### src/rtl/fetch_decode_ctrl.sv
// Multi-cycle fetch/decode sequencer for an RV32I subset (ADDI/ADD/BEQ/BNE).
// Three cycles per instruction: FETCH -> DECODE -> EXEC; HALT is absorbing.
module fetch_decode_ctrl #(
    parameter int DATA_WIDTH          = 32,
    parameter int REG_FILE_ADDR_WIDTH = 5,
    parameter int PC_WIDTH            = 32,
    parameter logic [PC_WIDTH-1:0] RESET_PC = '0
) (
    input  logic                           clk,
    input  logic                           rst_n,
    input  logic                           run,
    output logic [PC_WIDTH-1:0]            instr_addr,
    input  logic [31:0]                    instr_data,
    input  logic                           EQ,
    output logic [REG_FILE_ADDR_WIDTH-1:0] AD1,
    output logic [REG_FILE_ADDR_WIDTH-1:0] AD2,
    output logic [REG_FILE_ADDR_WIDTH-1:0] AD3,
    output logic                           WE3,
    output logic                           ALUsrc,
    output logic                           ALUctrl,
    output logic [DATA_WIDTH-1:0]          ImmOp,
    output logic [PC_WIDTH-1:0]            pc,
    output logic                           retire,
    output logic                           halted
);

    typedef enum logic [1:0] {
        S_FETCH,
        S_DECODE,
        S_EXEC,
        S_HALT
    } state_t;

    state_t                r_state;
    state_t                w_next;
    logic [PC_WIDTH-1:0]   r_pc;
    logic [PC_WIDTH-1:0]   w_pc_next;
    logic [PC_WIDTH-1:0]   w_target;
    logic [PC_WIDTH-1:0]   w_br_off;
    logic [31:0]           r_ir;
    logic                  r_halted;
    logic                  w_halted_next;
    logic                  w_ir_load;
    logic                  w_is_addi;
    logic                  w_is_add;
    logic                  w_is_beq;
    logic                  w_is_bne;
    logic                  w_is_br;
    logic                  w_taken;
    logic                  w_rd_nz;
    logic [DATA_WIDTH-1:0] w_imm_i;
    logic [DATA_WIDTH-1:0] w_imm_b;

    function automatic logic f_legal(input logic [31:0] w);
        logic ok;
        ok = 1'b0;
        if (w[6:0] == 7'b0010011 && w[14:12] == 3'b000)
            ok = 1'b1;
        if (w[6:0] == 7'b0110011 && w[14:12] == 3'b000 && w[31:25] == 7'b0)
            ok = 1'b1;
        if (w[6:0] == 7'b1100011 && w[14:13] == 2'b00)
            ok = 1'b1;
        return ok;
    endfunction

    assign w_is_addi = (r_ir[6:0] == 7'b0010011) && (r_ir[14:12] == 3'b000);
    assign w_is_add  = (r_ir[6:0] == 7'b0110011) && (r_ir[14:12] == 3'b000)
                     && (r_ir[31:25] == 7'b0);
    assign w_is_beq  = (r_ir[6:0] == 7'b1100011) && (r_ir[14:12] == 3'b000);
    assign w_is_bne  = (r_ir[6:0] == 7'b1100011) && (r_ir[14:12] == 3'b001);
    assign w_is_br   = w_is_beq | w_is_bne;
    assign w_rd_nz   = (r_ir[11:7] != 5'd0);

    assign w_imm_i  = {{(DATA_WIDTH-12){r_ir[31]}}, r_ir[31:20]};
    assign w_imm_b  = {{(DATA_WIDTH-13){r_ir[31]}}, r_ir[31], r_ir[7],
                       r_ir[30:25], r_ir[11:8], 1'b0};
    assign w_br_off = {{(PC_WIDTH-13){r_ir[31]}}, r_ir[31], r_ir[7],
                       r_ir[30:25], r_ir[11:8], 1'b0};

    assign w_taken  = (w_is_beq & EQ) | (w_is_bne & ~EQ);
    assign w_target = w_taken ? (r_pc + w_br_off) : (r_pc + PC_WIDTH'(4));

    assign instr_addr = r_pc;
    assign pc         = r_pc;
    assign halted     = r_halted;
    assign AD1        = REG_FILE_ADDR_WIDTH'(r_ir[19:15]);
    assign AD2        = REG_FILE_ADDR_WIDTH'(r_ir[24:20]);
    assign AD3        = w_is_br ? '0 : REG_FILE_ADDR_WIDTH'(r_ir[11:7]);

    always_comb begin
        w_next        = r_state;
        w_pc_next     = r_pc;
        w_halted_next = r_halted;
        w_ir_load     = 1'b0;
        WE3           = 1'b0;
        ALUsrc        = 1'b0;
        ALUctrl       = 1'b0;
        ImmOp         = '0;
        retire        = 1'b0;
        unique case (r_state)
            S_FETCH: begin
                if (run)
                    w_next = S_DECODE;
            end
            S_DECODE: begin
                w_ir_load = 1'b1;
                if (f_legal(instr_data)) begin
                    w_next = S_EXEC;
                end else begin
                    w_next        = S_HALT;
                    w_halted_next = 1'b1;
                end
            end
            S_EXEC: begin
                // a reset landing on EXEC abandons the instruction: no write
                if (w_is_addi) begin
                    ALUsrc = 1'b1;
                    ImmOp  = w_imm_i;
                    WE3    = w_rd_nz & rst_n;
                end else if (w_is_add) begin
                    WE3 = w_rd_nz & rst_n;
                end else begin
                    ALUctrl = 1'b1;
                    ImmOp   = w_imm_b;
                end
                if (w_target[1]) begin
                    w_next        = S_HALT;
                    w_halted_next = 1'b1;
                end else begin
                    w_next    = S_FETCH;
                    w_pc_next = w_target;
                    retire    = rst_n;
                end
            end
            S_HALT: begin
            end
            default: begin
            end
        endcase
    end

    always_ff @(posedge clk) begin
        if (!rst_n) begin
            r_state  <= S_FETCH;
            r_pc     <= RESET_PC;
            r_ir     <= '0;
            r_halted <= 1'b0;
        end else begin
            r_state  <= w_next;
            r_pc     <= w_pc_next;
            r_halted <= w_halted_next;
            if (w_ir_load)
                r_ir <= instr_data;
        end
    end

endmodule

### config.mk
export PLATFORM = asap7
export DESIGN_NAME = fetch_decode_ctrl
export DESIGN_NICKNAME = d
export VERILOG_FILES = /design/src/rtl/fetch_decode_ctrl.sv
export SDC_FILE = /design/constraint.sdc
export NUM_CORES = 1
export LEC_CHECK = 0
export BUFFER_PORTS_ARGS = -buffer_cell BUFx2_ASAP7_75t_R
export CORE_ASPECT_RATIO = 1.75
export CORE_MARGIN = 2
export CORE_UTILIZATION = 55
export CORNER = TC
export CTS_CLUSTER_DIAMETER = 10
export CTS_CLUSTER_SIZE = 20
export DETAILED_ROUTE_END_ITERATION = 6
export GPL_ROUTABILITY_DRIVEN = 0
export PLACE_DENSITY = 0.82
export SLEW_MARGIN = 20
export SYNTH_ARGS = -nofsm -noshare
export SYNTH_HDL_FRONTEND = slang
export SYNTH_SLANG_ARGS = --single-unit
### constraint.sdc
# times in ps, capacitances in fF
create_clock -name clk -period 700 [get_ports clk]
set_input_delay 70 -clock clk [delete_from_list [all_inputs] [get_ports clk]]
set_output_delay 70 -clock clk [all_outputs]
set_load 2 [all_outputs]
==> impl_metrics.csv, run 1 <==
group,metric,value,unit
sta,slew_violations,0,
synthesis,synth_top_area_share,0.2287,
global_route,grt_pass1_vias,6521,
cts,cts_hold_buf,0,
setup_path,path_cells,"INVx1 > OR3x1 > OR4x1 > FAx1 > OA21x2 > AND4x1 > OA21x2 > AO21x1 > AOI21x1 > OA222x2 > OR3x1 > AO21x1 > XNOR2x2 > AND2x2",
run,maxCapViolations,0,
sta,min_period,560.4,ps
place,placed_cells,882,
cts,clkTransAtPathRegs,25,ps
setup_path,start_kind,"flop",
synthesis,syn_area,82.89,µm²
final_layout,area_growth,9.165,%
floorplan,core_area,146.2,µm²
setup_path,worstRegToRegCells,14,
synthesis,yosysTopAreaCell,"DFFHQNx1",
sta,max_slew.worst_pin.slew,217.6,ps
route,route.detailed.wl_per_inst,2.488,µm
setup_path,cp-end-kind,"flop",
synthesis,ys_seq_area_frac,0.2287,
sta,slew_headroom,0.3201,
synthesis,synth_cell_types,52,
setup_path,cp.arrival,612,ps
setup_path,cpPeakStageDelay,67,ps
hold_path,min_path_type,"input pin to flop",
route,wirelength,2234,µm
cts,clockBufferDepth,2,
setup_path,r2r_setup_slack,140,ps
power_and_ir_drop,seqPwrFrac,0.445,
sta,post-route-period-util,0.8006,
global_route,overflow,0,
power_and_ir_drop,combPwrFrac,0.200,
power_and_ir_drop,internal_power,0.2036,mW
floorplan,die_h,20.24,µm
sta,finalSetupViolations,0,
cts,cts_resized,0,
floorplan,die_area,268.7,µm²
final_layout,n_antenna_cell,0,
synthesis,ys_seq_elements,65,
setup_path,critPathMaxFanout,11,
power_and_ir_drop,pwr_density_cell,3213,nW/µm²
route,drt_iter0_drc,170,
synthesis,synth_area_leaders,"DFFHQNx1 23%, BUFx2 9.2%, OA211x2 6.3%",
status,outcome,"finished, final reports clean",
sta,rsz0062_at_grt,"false",
cts,clock-root-buffer,"BUFx4",
place,io_buffers,147,
floorplan,initial_utilization,0.5668,
sta,finalHoldViolCount,0,
setup_path,critPathKind,"flop to flop",
setup_path,required,751,ps
setup_path,r2r-start,"r_ir[4]$_SDFFE_PN0P_",
sta,setup_tns,0,ps
global_route,grt_max_degree,69,
cts,cts_sinks,65,
synthesis,synth_cells,727,
route,drt_first_pass_iters,4,
synthesis,async_flop_share,0,
sta,skew,4.439,ps
sta,clock.fmax,1784,MHz
place,hpwl,1802,µm
route,via_count,6949,
cts,clk_latency,65,ps
global_route,grt_pass1_wl,3364,µm
global_route,grt_use_total,0.09544,
setup_path,slowest_stage,"DFFHQNx1",
cts,tritoncts,"built",
route,viasPerCell,7.738,
route,ant_nets,0,
setup_path,r2r_end,"instr_addr[26]$_SDFFE_PN0P_",
power_and_ir_drop,swShare,0.2994,
cts,cts-htree-levels,3,
synthesis,synthFlopType,"DFFHQNx1",
cts,cts_made_buffers,9,
final_layout,nets,812,
final_layout,drive_gt1_frac,0.4410,
route,drc,0,
cts,post-cts-setup-buffers,0,
setup_path,crit_path_start,"r_ir[4]$_SDFFE_PN0P_",
synthesis,yosysMostFrequentCell,"BUFx2",
final_layout,final_cells,898,
power_and_ir_drop,pwr-share-clk,0.354,
power_and_ir_drop,ir_drop,1.147,mV
synthesis,syn_avg_cell_area,0.1140,µm²
floorplan,ios,152,
synthesis,yosys_warnings,1,
synthesis,synthTopCellsByCount,"105 x BUFx2, 70 x INVx1, 65 x DFFHQNx1, 45 x OA211x2, 43 x NAND2x1",
power_and_ir_drop,p_switching,0.08705,mW
floorplan,die_width,13.28,µm
setup_path,endpoint,"instr_addr[26]$_SDFFE_PN0P_",
power_and_ir_drop,power.leakage,91.13,nW
floorplan,num_rows,59,
-- worst max-delay path: cells and delay by family, from the launching register on --
family,cells,cell delay [ps]
flops,1,67
compound gates,6,171
fa+ha+maj,1,31
buf+inv,1,43
xor+xnor,1,30
simple gates,5,204
-- power by group through the flow --
stage | Sequential [mW] | Clock [mW] | Combinational, mW
finish | 0.129 | 0.103 | 0.0583
global route | 0.130 | 0.106 | 0.0607
CTS | 0.129 | 0.103 | 0.0581
detailed placement | 0.134 | 0 | 0.0579
global placement | 0.134 | 0 | 0.0572
floorplan | 0.130 | 0 | 0.0501
-- cells by family after synthesis --
| kind of cell | Yosys count | share of synthesized area |
|---|---|---|
| simple gates | 259 | 0.2994 |
| fa+ha+maj | 6 | 0.01038 |
| flops | 65 | 0.2287 |
| compound gates | 177 | 0.2494 |
| xor+xnor | 32 | 0.06245 |
| other cells | 1 | 0.0005277 |
| buf+inv | 187 | 0.1492 |
-- cells in the final DEF (no fill, tap or decap), types with 4 or more instances in the layout --
cell type	count
XOR2x2	4
OAI22x1	4
OR5x1	12
AND4x2	5
OR3x1	37
OR2x2	11
BUFx3	4
OA21x2	25
AO22x1	8
OR4x1	16
OR4x2	7
AND3x1	33
MAJx2	5
DFFHQNx1	65
NOR2x1	24
OA22x2	4
XNOR2x2	25
OAI21x1	22
TIELOx1	4
NAND2x1	43
AOI21x1	12
AO21x1	35
AOI22x1	7
BUFx4	9
OR2x4	5
AND2x2	24
OA211x2	45
AND4x1	23
BUFx2	147
AND5x1	10
INVx1	70
-- sequential cells by signal (all words and copies together), names as in the netlist --
signal	count
instr_addr	30
r_state	2
halted	1
r_ir	32
-- how the worst min path moves through the flow --
stage,start,endpoint,cells after the start
final,instr_data[18],r_ir[18]$_SDFFE_PN0P_,2
after global routing,instr_data[17],r_ir[17]$_SDFFE_PN0P_,2
after CTS,instr_data[18],r_ir[18]$_SDFFE_PN0P_,2
after detailed placement,halted$_SDFFE_PN0P_,halted$_SDFFE_PN0P_,2
after global placement,r_state[0]$_SDFFE_PN0P_,r_state[1]$_SDFFE_PN0P_,1
after floorplan,halted$_SDFFE_PN0P_,halted$_SDFFE_PN0P_,2
-- routing by layer --
metal  vias up  GRT usage  wire length (µm)
M7           -          0                 0
M6           0          0                 0
M1        2609          -                 -
M4         153    0.04198               242
M3         549     0.2155              1155
M2        3638     0.1547               648
M5           0    0.04999               187
-- per-stage QoR --
stage	util	setup WS [ps]	total power, mW	hold WS [ps]	instance area, µm²
floorplan	-	193.8	0.1806	70.66	83.02
global placement	0.6033	159.0	0.1908	72.95	88.22
detailed placement	0.6033	149.8	0.1917	74.16	88.22
CTS	0.6187	151.6	0.2900	34.27	90.48
global route	0.6187	131.5	0.2966	31.85	90.48
finish	0.6187	139.6	0.2907	34.24	90.48
-- cell type report --
class | instances | area, µm²
Fill cell | 864 | 55.75
Multi-Input combinational cell | 474 | 51.53
Sequential cell | 65 | 18.95
Timing Repair Buffer | 151 | 11.07
Tap cell | 118 | 3.441
Inverter | 70 | 3.062
Clock buffer | 13 | 1.968
Clock inverter | 3 | 0.2916
Tie cell | 4 | 0.1750
No activity file was read; power rests on OpenSTA's default activity.
==> inputs of run 2 (changes only) <==
==> constraint.sdc (replaced) <==
# times in ps, capacitances in fF
create_clock -name clk -period 540 [get_ports clk]
set_input_delay 54 -clock clk [delete_from_list [all_inputs] [get_ports clk]]
set_output_delay 54 -clock clk [all_outputs]
set_load 2 [all_outputs]
==> run 2 against run 1 <==
Via count up 1.5%. Clock skew up 0.26 ps. Worst hold slack worse by 16 ps. Worst setup slack worse by 120 ps. Clock power up 40%. Register-to-register slack worse by 120 ps. Sequential share of layout area down 0.22 points. Die area unchanged. Sequential cell count unchanged. Critical path depth unchanged. Highest routed layer unchanged.
==> impl_metrics.csv, run 2 (synthesis gave the netlist of run 1 again) <==
group,metric,value,unit
status,outcome,"finished, final reports clean",
setup_path,r2r_end,"instr_addr[26]$_SDFFE_PN0P_",
cts,tritoncts,"built",
floorplan,ios,152,
sta,setup_tns,0,ps
place,hpwl,1854,µm
power_and_ir_drop,total_power,0.3893,mW
global_route,grt_pass1_wl,3519,µm
sta,slew_violations,0,
hold_path,min_from,"instr_data[18]",
setup_path,cp-end-kind,"flop",
setup_path,cp.arrival,569,ps
floorplan,initial_utilization,0.5668,
final_layout,seq_area,18.95,µm²
cts,cts_made_buffers,9,
route,drt_iter0_drc,166,
setup_path,required,592,ps
hold_path,min_path_type,"input pin to flop",
place,io_buffers,147,
setup_path,r2r-start,"r_ir[13]$_SDFFE_PN0P_",
cts,post-cts-setup-buffers,0,
global_route,grt_max_degree,69,
hold_path,hold_end,"r_ir[18]$_SDFFE_PN0P_",
sta,finalSetupViolations,0,
cts,cts_resized,0,
cts,clk_latency,65,ps
route,drt_first_pass_iters,4,
floorplan,die_width,13.28,µm
sta,clock.fmax,1936,MHz
cts,clkTransAtPathRegs,25,ps
final_layout,n_antenna_cell,0,
final_layout,final_cell_mix,"148 x BUFx2, 70 x INVx1, 65 x DFFHQNx1",
route,wirelength,2306,µm
cts,clockBufferDepth,2,
hold_path,hold-path-cell-count,2,
floorplan,die_h,20.24,µm
floorplan,num_rows,59,
final_layout,largest_reg_flops,32,
final_layout,drive_gt1_frac,0.4467,
setup_path,r2r_setup_slack,24,ps
sta,min_period,516.5,ps
power_and_ir_drop,ir_drop,1.350,mV
final_layout,fillers,843,
setup_path,start_kind,"flop",
place,place_area,88.98,µm²
setup_path,critPathMaxFanout,5,
sta,finalHoldViolCount,0,
floorplan,core_area,146.2,µm²
route,route.detailed.wl_per_inst,2.545,µm
cts,clock-root-buffer,"BUFx4",
sta,skew,4.697,ps
sta,rsz0062_at_grt,"false",
final_layout,top_register,"r_ir",
route,drc,0,
power_and_ir_drop,pwr_density_cell,4258,nW/µm²
route,viasPerCell,7.783,
route,via_count,7051,
final_layout,final_area,91.45,µm²
global_route,grt_use_total,0.09967,
route,ant_nets,0,
cts,cts_hold_buf,0,
run,maxCapViolations,0,
floorplan,die_area,268.7,µm²
setup_path,worstRegToRegCells,14,
power_and_ir_drop,power.leakage,93.01,nW
cts,cts_sinks,65,
global_route,grt_pass1_vias,6577,
final_layout,nets,820,
final_layout,multiInputGateArea,51.53,µm²
sta,max_slew.worst_pin.slew,215.5,ps
global_route,overflow,0,
final_layout,area_growth,10.33,%
sta,slew_headroom,0.3265,
sta,post-route-period-util,0.9565,
final_layout,final_common_cell,"BUFx2",
setup_path,critPathKind,"flop to flop",
cts,cts-htree-levels,3,
[run 2: changes by cell type in the layout (fill, tap and decap cells not counted), sizes merged]
cell	before	now
BUF	164	174
INV	73	71
[run 2: layout make-up]
class	count	area share
Clock buffer	15	0.02615
Clock inverter	1	0.0007972
Inverter	70	0.03348
Multi-Input combinational cell	474	0.5635
Sequential cell	65	0.2073
Tap cell	118	0.03763
Tie cell	4	0.001913
Timing Repair Buffer	159	0.1293
[run 2: where the power goes]
part | total (mW) | switching [mW] | internal, mW | leakage (nW)
Sequential | 0.167 | 0.0132 | 0.154 | 14.5
Combinational | 0.0778 | 0.0413 | 0.0365 | 75.1
Clock | 0.144 | 0.0562 | 0.0879 | 3.40
[run 2: routing by layer]
layer	track usage	vias to the layer above	wire length (µm)
M1	-	2625	-
M2	0.1640	3699	645
M3	0.2303	587	1234
M4	0.04402	140	262
M5	0.04218	0	163
M6	0	0	0
M7	0	-	0
[run 2: through the flow]
stage | hold WS, ps | worst slack (ps) | utilization | cells
6_report | 18.03 | 23.51 | 0.6253 | 906
5_1_grt | 15.57 | 17.15 | 0.6253 | 906
4_1_cts | 18.57 | 30.41 | 0.6253 | 906
3_5_place_dp | 74.25 | 27.72 | 0.6085 | 890
3_3_place_gp | 72.88 | 35.12 | 0.6085 | 890
2_1_floorplan | 70.66 | 33.75 | - | 730
[run 2: worst max-delay path by stage]
stage / start / to / cells after the start
after floorplan: r_ir[3]$_SDFFE_PN0P_ / instr_addr[24]$_SDFFE_PN0P_ / 15
after global placement: EQ / instr_addr[31]$_SDFFE_PN0P_ / 13
after detailed placement: r_ir[14]$_SDFFE_PN0P_ / instr_addr[24]$_SDFFE_PN0P_ / 14
after CTS: r_ir[12]$_SDFFE_PN0P_ / instr_addr[31]$_SDFFE_PN0P_ / 12
after global routing: r_ir[12]$_SDFFE_PN0P_ / instr_addr[31]$_SDFFE_PN0P_ / 12
final: r_ir[13]$_SDFFE_PN0P_ / instr_addr[26]$_SDFFE_PN0P_ / 14
[run 2: critical path, cell delays in order (launching register included)]
cell and delay, ps:
DFFHQNx1 71, NAND2x1 20, OR4x1 45, OR4x1 48, FAx1 32, OA21x2 30
AND4x1 32, OA21x2 28, AO21x1 28, AOI21x1 20, OA222x2 46, OR3x1 33
AO21x1 22, XNOR2x2 29, AND2x2 19
